File: config.mk
export PLATFORM = asap7
export DESIGN_NAME = rotary_encoder_flat
export DESIGN_NICKNAME = d
export VERILOG_FILES = /design/src/rtl/rotary_encoder_if.sv /design/src/rtl/rotary_encoder.sv /design/src/flat_wrapper.sv
export SDC_FILE = /design/constraint.sdc
export NUM_CORES = 1
export LEC_CHECK = 0
export ABC_CLOCK_PERIOD_IN_PS = 308
export BUFFER_PORTS_ARGS = -buffer_cell BUFx2_ASAP7_75t_R
export CAP_MARGIN = 20
export CORE_MARGIN = 1.5
export CORE_UTILIZATION = 46
export CORNER = TC
export CTS_BUF_LIST = BUFx16f_ASAP7_75t_R
export CTS_CLUSTER_SIZE = 10
export DETAILED_ROUTE_END_ITERATION = 16
export GPL_ROUTABILITY_DRIVEN = 0
export PLACE_DENSITY = 0.69
export SYNTH_ARGS = -nofsm -noshare
export SYNTH_HDL_FRONTEND = slang
export SYNTH_SLANG_ARGS = --single-unit
File: constraint.sdc
# times in ps, capacitances in fF
create_clock -name clk -period 308 [get_ports clk]
set_input_delay 0 -clock clk [delete_from_list [all_inputs] [get_ports clk]]
set_output_delay 0 -clock clk [all_outputs]
set_load 1 [all_outputs]
File: src/rtl/rotary_encoder_if.sv
// Encoder-side bundle: debounced quadrature inputs in, value and event pulses out.
// The master side drives the contacts; the slave side is the decoder.
interface rotary_encoder_if #(
    parameter int WIDTH = 8
);
    logic             a;
    logic             b;
    logic [WIDTH-1:0] value;
    logic             up;
    logic             down;
    logic             error;

    modport master (
        output a,
        output b,
        input  value,
        input  up,
        input  down,
        input  error
    );

    modport slave (
        input  a,
        input  b,
        output value,
        output up,
        output down,
        output error
    );
endinterface

File: src/rtl/rotary_encoder.sv
// Quadrature decoder: turns debounced A/B Gray-code transitions into detent steps,
// a wrapping or saturating value, and one-cycle up/down/error pulses.
module rotary_encoder #(
    parameter int WIDTH      = 8,
    parameter int STEP       = 1,
    parameter int PER_STEP   = 4,
    parameter bit SATURATE   = 1'b0,
    parameter int INIT_VALUE = 0
) (
    input logic             clk,
    input logic             reset,
    rotary_encoder_if.slave enc
);

    localparam int ACC_W = 4;
    localparam logic signed [ACC_W-1:0] ACC_ONE = ACC_W'(1);
    localparam logic signed [ACC_W-1:0] PER_POS = ACC_W'(PER_STEP);
    localparam logic signed [ACC_W-1:0] PER_NEG = -PER_POS;

    // Encoding equals the Gray-position difference modulo 4, so classification is a subtract.
    typedef enum logic [1:0] {
        MOVE_IDLE    = 2'd0,
        MOVE_FWD     = 2'd1,
        MOVE_ILLEGAL = 2'd2,
        MOVE_REV     = 2'd3
    } move_e;

    logic [1:0]              ab_q, ab_d;
    logic signed [ACC_W-1:0] acc_q, acc_d;
    logic [WIDTH-1:0]        value_q, value_d;
    logic                    up_q, up_d;
    logic                    down_q, down_d;
    logic                    error_q, error_d;

    logic [1:0]              cur;
    move_e                   move;
    logic signed [ACC_W-1:0] acc_inc;
    logic signed [ACC_W-1:0] acc_dec;

    function automatic logic [1:0] gray_pos(input logic [1:0] ab);
        logic [1:0] pos;
        case (ab)
            2'b00:   pos = 2'd0;
            2'b10:   pos = 2'd1;
            2'b11:   pos = 2'd2;
            default: pos = 2'd3;
        endcase
        return pos;
    endfunction

    function automatic move_e classify(input logic [1:0] prev, input logic [1:0] now);
        logic [1:0] diff;
        diff = gray_pos(now) - gray_pos(prev);
        return move_e'(diff);
    endfunction

    // One extra bit exposes the carry/borrow used for clamping.
    function automatic logic [WIDTH-1:0] step_value(input logic [WIDTH-1:0] v,
                                                    input logic dir_up);
        logic [WIDTH:0] ext;
        logic [WIDTH:0] stp;
        logic [WIDTH:0] res;
        ext = {1'b0, v};
        stp = (WIDTH+1)'(STEP);
        if (dir_up) begin
            res = ext + stp;
            if (SATURATE && res[WIDTH]) begin
                return '1;
            end
        end else begin
            res = ext - stp;
            if (SATURATE && res[WIDTH]) begin
                return '0;
            end
        end
        return res[WIDTH-1:0];
    endfunction

    assign cur     = {enc.a, enc.b};
    assign move    = classify(ab_q, cur);
    assign acc_inc = acc_q + ACC_ONE;
    assign acc_dec = acc_q - ACC_ONE;

    always_comb begin
        ab_d    = cur;
        acc_d   = acc_q;
        value_d = value_q;
        up_d    = 1'b0;
        down_d  = 1'b0;
        error_d = 1'b0;
        case (move)
            MOVE_FWD: begin
                if (acc_inc == PER_POS) begin
                    acc_d   = '0;
                    up_d    = 1'b1;
                    value_d = step_value(value_q, 1'b1);
                end else begin
                    acc_d = acc_inc;
                end
            end
            MOVE_REV: begin
                if (acc_dec == PER_NEG) begin
                    acc_d   = '0;
                    down_d  = 1'b1;
                    value_d = step_value(value_q, 1'b0);
                end else begin
                    acc_d = acc_dec;
                end
            end
            MOVE_ILLEGAL: begin
                acc_d   = '0;
                error_d = 1'b1;
            end
            default: begin
                acc_d = acc_q;
            end
        endcase
    end

    // Reset captures the live inputs so release never looks like a transition.
    always_ff @(posedge clk) begin
        if (!reset) begin
            ab_q    <= cur;
            acc_q   <= '0;
            value_q <= WIDTH'(INIT_VALUE);
            up_q    <= 1'b0;
            down_q  <= 1'b0;
            error_q <= 1'b0;
        end else begin
            ab_q    <= ab_d;
            acc_q   <= acc_d;
            value_q <= value_d;
            up_q    <= up_d;
            down_q  <= down_d;
            error_q <= error_d;
        end
    end

    assign enc.value = value_q;
    assign enc.up    = up_q;
    assign enc.down  = down_q;
    assign enc.error = error_q;

endmodule

File: src/flat_wrapper.sv
// flat-port wrapper written by rule: the top's interface ports become plain ports
module rotary_encoder_flat 
#(
    parameter int WIDTH      = 8,
    parameter int STEP       = 1,
    parameter int PER_STEP   = 4,
    parameter bit SATURATE   = 1'b0,
    parameter int INIT_VALUE = 0
)
  (clk, reset, enc_a, enc_b, enc_value, enc_up, enc_down, enc_error);
  rotary_encoder_if #(.WIDTH(WIDTH)) enc_i ();
  input logic clk;
  input logic reset;
  input wire logic [$bits(enc_i.a)-1:0] enc_a;
  input wire logic [$bits(enc_i.b)-1:0] enc_b;
  output wire logic [$bits(enc_i.value)-1:0] enc_value;
  output wire logic [$bits(enc_i.up)-1:0] enc_up;
  output wire logic [$bits(enc_i.down)-1:0] enc_down;
  output wire logic [$bits(enc_i.error)-1:0] enc_error;
  assign enc_i.a = enc_a;
  assign enc_i.b = enc_b;
  assign enc_value = enc_i.value;
  assign enc_up = enc_i.up;
  assign enc_down = enc_i.down;
  assign enc_error = enc_i.error;
  rotary_encoder #(.WIDTH(WIDTH), .STEP(STEP), .PER_STEP(PER_STEP), .SATURATE(SATURATE), .INIT_VALUE(INIT_VALUE)) u_core (.clk(clk), .reset(reset), .enc(enc_i));
endmodule
======== After elaboration in Yosys (flattened, before gate mapping) ========
Index checks and enable logic that the tools add are counted.
word-level totals
  memories kept ........................... 0
  bits in read-only memories .............. 0
  latch bits .............................. 0
  output and inout port bits .............. 11
  register bits after elaboration ......... 17
  memory bits (writable) .................. 0
  logic and storage cells ................. 40
operators by class
  reduce and logical (&&, ||, !) cells .... 7
  magnitude comparators ................... 0
  add/subtract/negate cells ............... 5
  equal/unequal tests ..................... 11
  div/mod/pow operators ................... 0
  mux-type cells .......................... 11
  bitwise logic cells ..................... 0
  $mul .................................... 0
  shift-type cells ........................ 0
operator list
  kind                 number
  $mux 8               2
  $pmux 8 s2           1
  $eq 2x2->1 const B   6
  $pmux 2 s3           2
  $pmux 4 s3           1
  $add 8x1->8 const B  1
  $mux 4               2
  $sub 8x1->8 const B  1
  $add 4x2->4 const B  1
  $eq 4x3->1 const B   1
  $eq 4x4->1 const B   1
  $logic_not 2->1      2
  $ne 2x1->1 const B   2
  $reduce_and 2->1     2
  $sub 4x2->4 const B  1
  $mux 1               3
  $reduce_and 3->1     1
  $reduce_bool 3->1    1
  $eq 2x1->1 const B   1
  $reduce_bool 2->1    1
  $sub 2x2->2          1

======== Logic depth before layout (Yosys ltp) ========
Gate-level depths: netlist of the first run.
  depth after elaboration ................. 6
  depth in mapped cells ................... 10
  depth with buffers taken out ............ 10

======== Worst setup path before layout of the first run ========
OpenSTA, ideal clock, no wires.
  path type ............................... register to register
  start ................................... register u_core.ab_q[0]
  end ..................................... register u_core.value_q[6], in the netlist u_core.enc.value[6]
  path buffers ............................ 0
  slack ................................... -34.4 ps
  clock period less this slack ............ 342.4 ps
  arrival time ............................ 325.2 ps
  cell stages (with the launch flop) ...... 10
  cells stage by stage .................... DFFHQNx1 > XOR2x2 > NAND2x2 > INVx2 > FAx1 > AND5x1 > AND3x1 > OA221x2 > XNOR2x2 > AND2x2
between the ends
  cells in the longest elaborated chain, start to end .. 6
  elaborated cells between the ends (all ways) .. 12
  classes of those cells .................. add/sub: 1; eq/ne: 6; mux: 2; reduce/logical: 3
RTL lines
  what                                                                     line                   RTL
  start, declared                                                          rotary_encoder.sv:28   logic [1:0] ab_q, ab_d;
  start signal, assigned                                                   rotary_encoder.sv:123  ab_q <= cur;
  $eq 2x2->1 / $logic_not 2->1 (equally long branches)                     rotary_encoder.sv:42   case (ab)
  $pmux 2 s3 *                                                             rotary_encoder.sv:42
  $sub 2x2->2 *                                                            rotary_encoder.sv:53   diff = gray_pos(now) - gray_pos(prev);
  $eq 2x2->1 / $eq 2x1->1 (equally long branches)                          rotary_encoder.sv:91   case (move)
  $ne 2x1->1 (no source line) / $reduce_bool 2->1 (equally long branches)  n/a
  $reduce_and 3->1 (no source line)                                        n/a
  end signal, assigned                                                     rotary_encoder.sv:125  value_q <= WIDTH'(INIT_VALUE);
  end signal, assigned                                                     rotary_encoder.sv:132  value_q <= value_d;
  end, declared                                                            rotary_encoder.sv:30   logic [WIDTH-1:0] value_q, value_d;
Every way passes the cells marked *; elsewhere a longest branch is shown, timed or not.
A chain may end at the register's enable or synchronous reset.

======== Final worst setup path of the first run ========
  start ................................... register u_core.ab_q[1]
  end ..................................... register u_core.value_q[6], in the netlist u_core.enc.value[6]
Same word-level chain as after synthesis.

==> flow_summary_export.csv, run 1 <==
group,metric,value,unit
synth,synth-simple-area-share,0.264,
floorplan,dieArea,81.5,um^2
drt,wire_per_inst,1.45,um
synth,synth_fa_ha_area_frac,0.0122,
synth,ys.flop_type,"DFFHQNx1",
timing,fin_crit,315,ps
cells_and_area,fin_util,0.621,
critical_path,worstPathMaxFanout,3,
critical_path,cp.buffers_inverters,1,
synth,synth_area_leaders,"DFFHQNx1 30%, INVx1 6.0%, XNOR2x2 5.8%",
grt,overflow,0,
synth,yosys.area.top_type_share,0.296,
timing,worst_slew_pin_slew,106,ps
hold_path,worstHoldStart,"reset",
synth,synth_seq_cells,17,
outcome,status,"complete, but fails checks",
hold_path,hp-class,"in -> reg",
critical_path,r2r-start,"u_core.ab_q[1]$_DFF_P_",
critical_path,critical_path.top_delay_family,"simple AND/OR/NAND/NOR gates",
clocking,htreeDepth,1,
synth,yosys_warnings,1,
grt,grt_pass1_wl,515,um
cells_and_area,nets,169,
power,ir_drop,3.48,mV
place,dp_hpwl,231,um
critical_path,crit_type,"reg -> reg",
timing,holdWs,1.47,ps
timing,drv_slew,0,
place,place_inst,196,
clocking,cts_resized,0,
drt,vias,1196,
critical_path,cp_slowest_cell,"DFFHQNx1",
power,p_total,0.226,mW
critical_path,cp-start-kind,"flip-flop",
timing,setup_viol,1,
synth,async_reset_ff_frac,0,
floorplan,initial_core_util,0.492,
timing,skew,2.13,ps
critical_path,slowest_delay,55,ps
drt,highest-signal-layer,"M5",
grt,grt_max_degree,14,
critical_path,critPathArrivalTime,348,ps
synth,syn_area,16.7,um^2
clocking,clkLatencyLatePin,37,ps
critical_path,cp.required,340,ps
timing,final.setup.tns,-7.43,ps
power,power_leakage,20.0,nW
drt,m4_length,19,um
grt,grt_pass1_vias,1165,
timing,fmax,3.17,GHz
synth,seq_area_frac_synth,0.296,
floorplan,die_x,9.03,um
floorplan,rows,21,
grt,grt.total_usage,0.0498,
clocking,cts_tree,"built",
power,p_per_area,10700,nW/um^2
clocking,clockBufferDepth,2,
drt,drc,0,
cells_and_area,drive_gt1_frac,0.454,
clocking,cts.reportedPaths.clkPinSlew,10,ps
timing,timing_hold_violations_final,0,
timing,relSlewSlack,0.667,
synth,synth_xor_area_frac,0.118,
floorplan,ioPinCount,15,
drt,ant_nets,0,
run,cap_violations,0,
drt,m3WireLength,147,um
outcome,violations,"negative setup slack",
place,portBuffers,14,
timing,worst_slack,-7.43,ps
drt,drtIter0Drc,30,
floorplan,core,34.0,um^2
timing,rsz0062_at_grt,"true",
cells_and_area,area_growth,26.2,%
timing,period_share,1.02,
synth,avgSynthCellArea,0.127,um^2
floorplan,die_y,9.03,um
drt,totalWireLength,298,um
clocking,cts.sinks,17,
drt,drt-vias-per-instance,5.83,
synth,synth-compound-area-share,0.221,
critical_path,cpMostUsedCell,"XNOR2x2",
drt,wl_m2,124,um
synth,synth_comb_area_leader,"simple AND/OR/NAND/NOR gates",
cells_and_area,instances_no_fill,205,
cells_and_area,diodes,0,
critical_path,path_cells,"XNOR2x2 -> NAND2x2 -> INVx2 -> FAx1 -> AND5x1 -> AND3x1 -> OA221x2 -> XNOR2x2 -> AND2x2",
critical_path,startpoint,"u_core.ab_q[1]$_DFF_P_",
synth,synth.distinct_cells,33,
clocking,cts_buffers,3,
drt,dr.pass1.iters,2,
clocking,cts_root_buffer,"BUFx16f",
critical_path,cp-end-kind,"flip-flop",
synth,syn_nets,137,
synth,syn_inst,132,
synth,yosysTopAreaCell,"DFFHQNx1",
## worst paths after layout
path,end,slack [ps],cells after the start
max,u_core.enc.value[6]$_SDFFE_PN0P_,-7,9
min,u_core.enc.value[3]$_SDFFE_PN0P_,1,2
max reg2reg,u_core.enc.value[6]$_SDFFE_PN0P_,-7,9
min reg2reg,u_core.enc.value[7]$_SDFFE_PN0P_,72,2
## worst reg2reg max path: cells and delay by family, from the launching register on
family                     cells  stage delay [ps]
buffers and inverters          1               11
and+or+nand+nor                4              112
xor gates and xnor gates       2               77
AOI/OAI and AO/OA              1               24
adders and majority gates      1               32
DFF                            1               55
## through the flow
stage	cell area, um^2	worst slack (ps)
3_3_place_gp	19.7	0.656
3_5_place_dp	19.7	-6.99
5_1_grt	21.1	-16.7
6_report	21.1	-7.43
2_1_floorplan	16.7	-30.7
4_1_cts	21.1	-4.88
## synth_stat cells, types with 2 or more instances
| master | n |
|---|---|
| XNOR2x2 | 6 |
| NAND2x1 | 3 |
| NOR2x1 | 4 |
| INVx1 | 23 |
| DFFHQNx1 | 17 |
| INVx2 | 2 |
| OR3x1 | 3 |
| AND3x2 | 3 |
| OA21x2 | 7 |
| AOI21x1 | 4 |
| AND2x2 | 7 |
| XOR2x2 | 3 |
| AND3x1 | 6 |
| BUFx2 | 3 |
| OA211x2 | 4 |
| AO22x1 | 2 |
| XNOR2x1 | 3 |
| AO211x2 | 2 |
| AO21x1 | 9 |
| OR4x1 | 4 |
| AND4x1 | 4 |
| NAND3x1 | 2 |
## layer usage
layer,vias up,GRT usage
M7,-,0
M6,0,0
M5,0,0.0161
M4,10,0.0181
M3,57,0.102
M2,626,0.106
M1,503,-
## cell usage in the layout, fill, tap and decap left out, drive strengths merged, types with 3 or more instances in the layout
master	instances
BUF	34
INV	26
DFFHQN	17
AO21	9
XNOR2	9
AND3	9
AND2	8
OA21	7
NOR2	5
OR4	4
OA211	4
AOI21	4
AND4	4
NAND2	4
XOR2	3
OR3	3
## cells by family (layout without fill, tap and decap cells)
logic type,Yosys count,after routing
compound gates,31,31
xor+xnor,12,12
fa+ha+maj,1,1
buf+inv,29,60
flops,17,17
simple gates,42,42
## report_power, final
part	switching (mW)	leakage (nW)	total, mW	internal (mW)
Combinational	0.0249	14.6	0.0534	0.0284
Clock	0.0273	1.56	0.0953	0.0679
Sequential	0.00572	3.82	0.0773	0.0716
Total	0.0580	20.0	0.226	0.168
## state kept, by name, indices dropped and copies added, names as in the netlist
name,cells
u_core.enc.value,8
u_core.enc.error,1
u_core.acc_q,4
u_core.ab_q,2
u_core.enc.up,1
u_core.enc.down,1
## what timing repair did
action,4_1_cts,5_1_grt
hold buffers,4,0
pin swaps,4,0
setup endpoints to repair,1,1
setup buffers,1,0
endpoints found under the hold margin,2,0
## cell type report
cell class	count	area, um^2
Multi-Input combinational cell	86	10.3
Sequential cell	17	4.97
Clock buffer	3	0.962
Timing Repair Buffer	31	2.51
Fill cell	184	12.9
Inverter	25	1.12
Tap cell	42	1.22
Clock inverter	1	0.0437
Power figures use the tool's default switching activity.
==> run 2, diff against run 1 <==
Settings changed: GPL_ROUTABILITY_DRIVEN 0 to unset, TNS_END_PERCENT set to 10.
==> run 2 against run 1 <==
The flow still finishes with violations (negative setup slack). Count of clock-buffer cells in the layout did not move. Flip-flop and latch count unchanged. Worst setup slack better by 0.37 ps. Cell area shrank 1.1%. Critical path type unchanged. Combinational power about the same. Sequential power fell by 1%. Non-clock buffer count is 2 lower. Power shrank 0.48%. Sequential share of layout area increased by 0.26 points.
==> flow_summary_export.csv, run 2 (synthesis gave the netlist of run 1 again) <==
group,metric,value,unit
outcome,status,"complete, but fails checks",
outcome,violations,"negative setup slack",
place,dp_hpwl,231,um
drt,wire_per_inst,1.48,um
clocking,clkLatencyLatePin,36,ps
drt,m3WireLength,152,um
cells_and_area,diodes,0,
grt,overflow,0,
timing,timing_hold_violations_final,0,
power,p_per_area,10800,nW/um^2
cells_and_area,largest_reg_flops,8,
critical_path,reg2reg_to,"u_core.enc.value[6]$_SDFFE_PN0P_",
critical_path,cp-end-kind,"flip-flop",
cells_and_area,final_common_cell,"INVx1",
clocking,cts_tree,"built",
drt,vias,1223,
clocking,clockBufferDepth,2,
clocking,cts_root_buffer,"BUFx16f",
drt,drtIter0Drc,19,
hold_path,worstHoldStart,"reset",
place,place_congestion,0.499,
drt,drc,0,
drt,dr.pass1.iters,2,
clocking,htreeDepth,1,
critical_path,r2r-start,"u_core.ab_q[1]$_DFF_P_",
timing,period_share,1.02,
floorplan,rows,21,
grt,grt.total_usage,0.0491,
place,portBuffers,14,
timing,worst_slew_pin_slew,63.9,ps
timing,drv_slew,0,
power,p_total,0.225,mW
cells_and_area,drive_gt1_frac,0.447,
critical_path,crit_type,"reg -> reg",
timing,fmax,3.17,GHz
floorplan,die_y,9.03,um
drt,totalWireLength,300,um
clocking,cts_buffers,3,
timing,holdWs,0.816,ps
timing,relSlewSlack,0.800,
timing,fin_crit,315,ps
hold_path,hp-class,"in -> reg",
critical_path,reg2reg_depth,9,
clocking,cts_setup_buffers,0,
timing,setup_viol,1,
run,cap_violations,0,
cells_and_area,final_cell_mix,"24 x INVx1, 18 x BUFx2, 16 x DFFHQNx1",
floorplan,core,34.0,um^2
grt,grt_pass1_wl,509,um
power,power_leakage,19.5,nW
drt,m4_length,25,um
clocking,cts.reportedPaths.clkPinSlew,10,ps
hold_path,holdPathStages,2,
critical_path,cp.required,341,ps
drt,drt-vias-per-instance,6.02,
cells_and_area,nets,167,
power,ir_drop,4.63,mV
hold_path,whs_endpoint,"u_core.enc.error$_SDFF_PN0_",
critical_path,r2r_slack,-7,ps
floorplan,dieArea,81.5,um^2
critical_path,worstPathMaxFanout,3,
floorplan,die_x,9.03,um
critical_path,critPathArrivalTime,348,ps
floorplan,ioPinCount,15,
clocking,cts.sinks,17,
grt,grt_max_degree,14,
floorplan,initial_core_util,0.492,
timing,worst_slack,-7.05,ps
cells_and_area,area_growth,24.8,%
clocking,cts_resized,0,
drt,ant_nets,0,
drt,wl_m2,116,um
timing,rsz0062_at_grt,"true",
timing,skew,1.53,ps
grt,grt_pass1_vias,1128,
critical_path,cp-start-kind,"flip-flop",
## run 2: cell type report
type                            count  area [um^2]
Fill cell                         184         13.1
Multi-Input combinational cell     86         10.3
Sequential cell                    17         4.97
Timing Repair Buffer               29         2.27
Tap cell                           42         1.22
Inverter                           25         1.12
Clock buffer                        3        0.962
Clock inverter                      1       0.0437
## run 2: report_power, final
| part | internal (mW) | leakage, nW | switching (mW) |
|---|---|---|---|
| logic | 0.0271 | 14.1 | 0.0259 |
| clock network | 0.0680 | 1.56 | 0.0276 |
| registers | 0.0716 | 3.82 | 0.00464 |
| total | 0.167 | 19.5 | 0.0581 |
## run 2: worst max path at each step
stage / startpoint / endpoint / slack, ps / cells after the start
3_5_place_dp: u_core.ab_q[1]$_DFF_P_ / u_core.enc.value[6]$_SDFFE_PN0P_ / -7 / 9
5_1_grt: u_core.ab_q[1]$_DFF_P_ / u_core.enc.value[6]$_SDFFE_PN0P_ / -16 / 9
4_1_cts: u_core.ab_q[1]$_DFF_P_ / u_core.enc.value[6]$_SDFFE_PN0P_ / -6 / 9
6_report: u_core.ab_q[1]$_DFF_P_ / u_core.enc.value[6]$_SDFFE_PN0P_ / -7 / 9
2_1_floorplan: u_core.ab_q[0]$_DFF_P_ / u_core.enc.value[6]$_SDFFE_PN0P_ / -31 / 9
3_3_place_gp: u_core.ab_q[1]$_DFF_P_ / u_core.enc.value[6]$_SDFFE_PN0P_ / 0.7 / 9
## run 2: per-stage QoR
stage / worst slack, ps / instances / utilization / area, um^2 / setup TNS (ps)
after floorplan: -30.7 / 132 / - / 16.7 / -45.9
after global placement: 0.720 / 195 / 0.576 / 19.6 / 0
after detailed placement: -6.88 / 195 / 0.576 / 19.6 / -6.88
after CTS: -6.32 / 203 / 0.614 / 20.9 / -6.32
after global routing: -16.1 / 203 / 0.614 / 20.9 / -25.5
final: -7.05 / 203 / 0.614 / 20.9 / -7.05
## run 2: layer usage
layer  share of wire  vias up  track usage
M3              0.51       66       0.0999
M2              0.39      650        0.107
M6                 0        0            0
M5             0.020        0       0.0129
M7                 0        -            0
M4             0.083        9       0.0191
M1                 -      498            -
## run 2: timing repair
item / 4_1_cts / 5_1_grt
pin swaps: 4 / 0
hold buffers: 4 / 0
endpoints found under the hold margin: 2 / 0
setup endpoints to repair: 1 / 5
## run 2: critical path: stages, from the launching register on
cell	delay [ps]
DFFHQNx1	55
XNOR2x2	43
NAND2x2	14
INVx2	11
FAx1	34
AND5x1	51
AND3x1	28
OA221x2	23
XNOR2x2	34
AND2x2	19
==> run 3, diff against run 2 <==
Settings changed: SETUP_SLACK_MARGIN set to 50.0.
==> run 3 against run 2 <==
The run still ends with negative setup slack unresolved. Fmax increased by 0.64%. Die area unchanged. Wire length grew 0.33%. Non-clock buffer count unchanged. Largest cell class unchanged.
==> flow_summary_export.csv, run 3 (synthesis gave the netlist of run 1 again) <==
group,metric,value,unit
outcome,status,"complete, but fails checks",
outcome,violations,"negative setup slack",
timing,rsz0062_at_grt,"true",
timing,period_share,1.02,
critical_path,critical_path.top_delay_family,"simple AND/OR/NAND/NOR gates",
critical_path,worstPathMaxFanout,3,
clocking,cts_tree,"built",
cells_and_area,final_cell_mix,"24 x INVx1, 18 x BUFx2, 16 x DFFHQNx1",
critical_path,slowest_delay,55,ps
drt,ant_nets,0,
floorplan,die_y,9.03,um
grt,grt_max_degree,14,
clocking,cts_buffers,3,
critical_path,cp.required,341,ps
run,cap_violations,0,
timing,skew,1.68,ps
drt,dr.pass1.iters,2,
drt,drt-vias-per-instance,6.06,
timing,drv_slew,0,
power,p_per_area,10800,nW/um^2
critical_path,cpMostUsedCell,"XNOR2x2",
place,dp_hpwl,231,um
floorplan,initial_core_util,0.492,
cells_and_area,final_common_cell,"INVx1",
timing,relSlewSlack,0.800,
clocking,clockBufferDepth,2,
floorplan,dieArea,81.5,um^2
place,place_congestion,0.499,
power,internal_power,0.167,mW
power,power_switching,0.0583,mW
timing,timing_hold_violations_final,0,
clocking,cts_root_buffer,"BUFx16f",
floorplan,rows,21,
critical_path,cp.buffers_inverters,1,
cells_and_area,diodes,0,
cells_and_area,largest_reg_flops,8,
drt,drtIter0Drc,19,
drt,vias,1230,
cells_and_area,design_area,20.9,um^2
timing,worst_slew_pin_slew,63.9,ps
critical_path,cp-start-kind,"flip-flop",
hold_path,hp-class,"in -> reg",
power,switching_share,0.259,
power,pwr-share-clk,0.425,
place,portBuffers,14,
critical_path,cp-end-kind,"flip-flop",
clocking,cts.sinks,17,
critical_path,cp_slowest_cell,"DFFHQNx1",
clocking,cts.reportedPaths.clkPinSlew,10,ps
grt,overflow,0,
cells_and_area,fill_cells,181,
place,dp_slack,-6.88,ps
timing,fmax,3.19,GHz
clocking,htreeDepth,1,
cells_and_area,area_growth,24.8,%
timing,worst_slack,-5.05,ps
critical_path,r2r_slack,-5,ps
floorplan,die_x,9.03,um
grt,grt_pass1_vias,1135,
clocking,clkLatencyLatePin,36,ps
grt,grt.total_usage,0.0489,
power,p_comb_frac,0.236,
timing,final.setup.tns,-5.05,ps
timing,setup_viol,1,
power,power_leakage,19.5,nW
cells_and_area,fin_util,0.614,
power,ir_drop,4.64,mV
drt,totalWireLength,301,um
clocking,cts_setup_buffers,0,
critical_path,crit_type,"reg -> reg",
timing,holdWs,0.727,ps
critical_path,critPathArrivalTime,346,ps
timing,fin_crit,313,ps
cells_and_area,drive_gt1_frac,0.447,
place,post_dp_cell_area,19.6,um^2
floorplan,core,34.0,um^2
floorplan,ioPinCount,15,
grt,grt_pass1_wl,506,um
cells_and_area,nets,167,
critical_path,path_cells,"XNOR2x2 -> NAND2x2 -> INVx2 -> FAx1 -> AND5x1 -> AND3x1 -> OA221x2 -> XNOR2x2 -> AND2x2",
drt,wire_per_inst,1.48,um
power,power_frac_seq,0.339,
drt,drc,0,
[run 3: cell type report]
| type | count | area, um^2 | share of cell area |
|---|---|---|---|
| Sequential cell | 17 | 4.97 | 0.238 |
| Timing Repair Buffer | 29 | 2.27 | 0.109 |
| Inverter | 25 | 1.12 | 0.0538 |
| Clock inverter | 1 | 0.0437 | 0.00209 |
| Tap cell | 42 | 1.22 | 0.0587 |
| Clock buffer | 3 | 0.962 | 0.0461 |
| Multi-Input combinational cell | 86 | 10.3 | 0.492 |
[run 3: per-layer routing]
layer | GRT usage | vias up | part of all wire | routed length [um]
M4 | 0.0196 | 9 | 0.086 | 26
M7 | 0 | - | 0 | 0
M3 | 0.0999 | 67 | 0.51 | 153
M5 | 0.0129 | 0 | 0.020 | 6
M6 | 0 | 0 | 0 | 0
M2 | 0.105 | 656 | 0.38 | 115
M1 | - | 498 | - | -
[run 3: final timing paths]
kind                                                  startpoint                                to  depth (start not counted)
worst min register to register  u_core.enc.value[7]$_SDFFE_PN0P_  u_core.enc.value[7]$_SDFFE_PN0P_                          2
worst max register to register            u_core.ab_q[1]$_DFF_P_  u_core.enc.value[6]$_SDFFE_PN0P_                          9
worst max-delay path                      u_core.ab_q[1]$_DFF_P_  u_core.enc.value[6]$_SDFFE_PN0P_                          9
worst min-delay path                                       reset       u_core.enc.error$_SDFF_PN0_                          2
[run 3: through the flow]
step | total power [mW] | instances
final | 0.225 | 203
after global routing | 0.230 | 203
after CTS | 0.226 | 203
after detailed placement | 0.130 | 195
after global placement | 0.129 | 195
after floorplan | 0.120 | 132
[run 3: timing repair]
item	in CTS	in global routing
gates resized for setup	0	0
hold buffers	4	0
setup endpoints to repair	11	11
pin swaps	5	1
endpoints found under the hold margin	2	0
[run 3: power by group through the flow]
stage / logic [mW] / clock network, mW / registers, mW
finish: 0.0531 / 0.0957 / 0.0762
global route: 0.0554 / 0.0976 / 0.0765
CTS: 0.0530 / 0.0964 / 0.0762
detailed placement: 0.0521 / 0 / 0.0776
global placement: 0.0512 / 0 / 0.0776
floorplan: 0.0430 / 0 / 0.0768
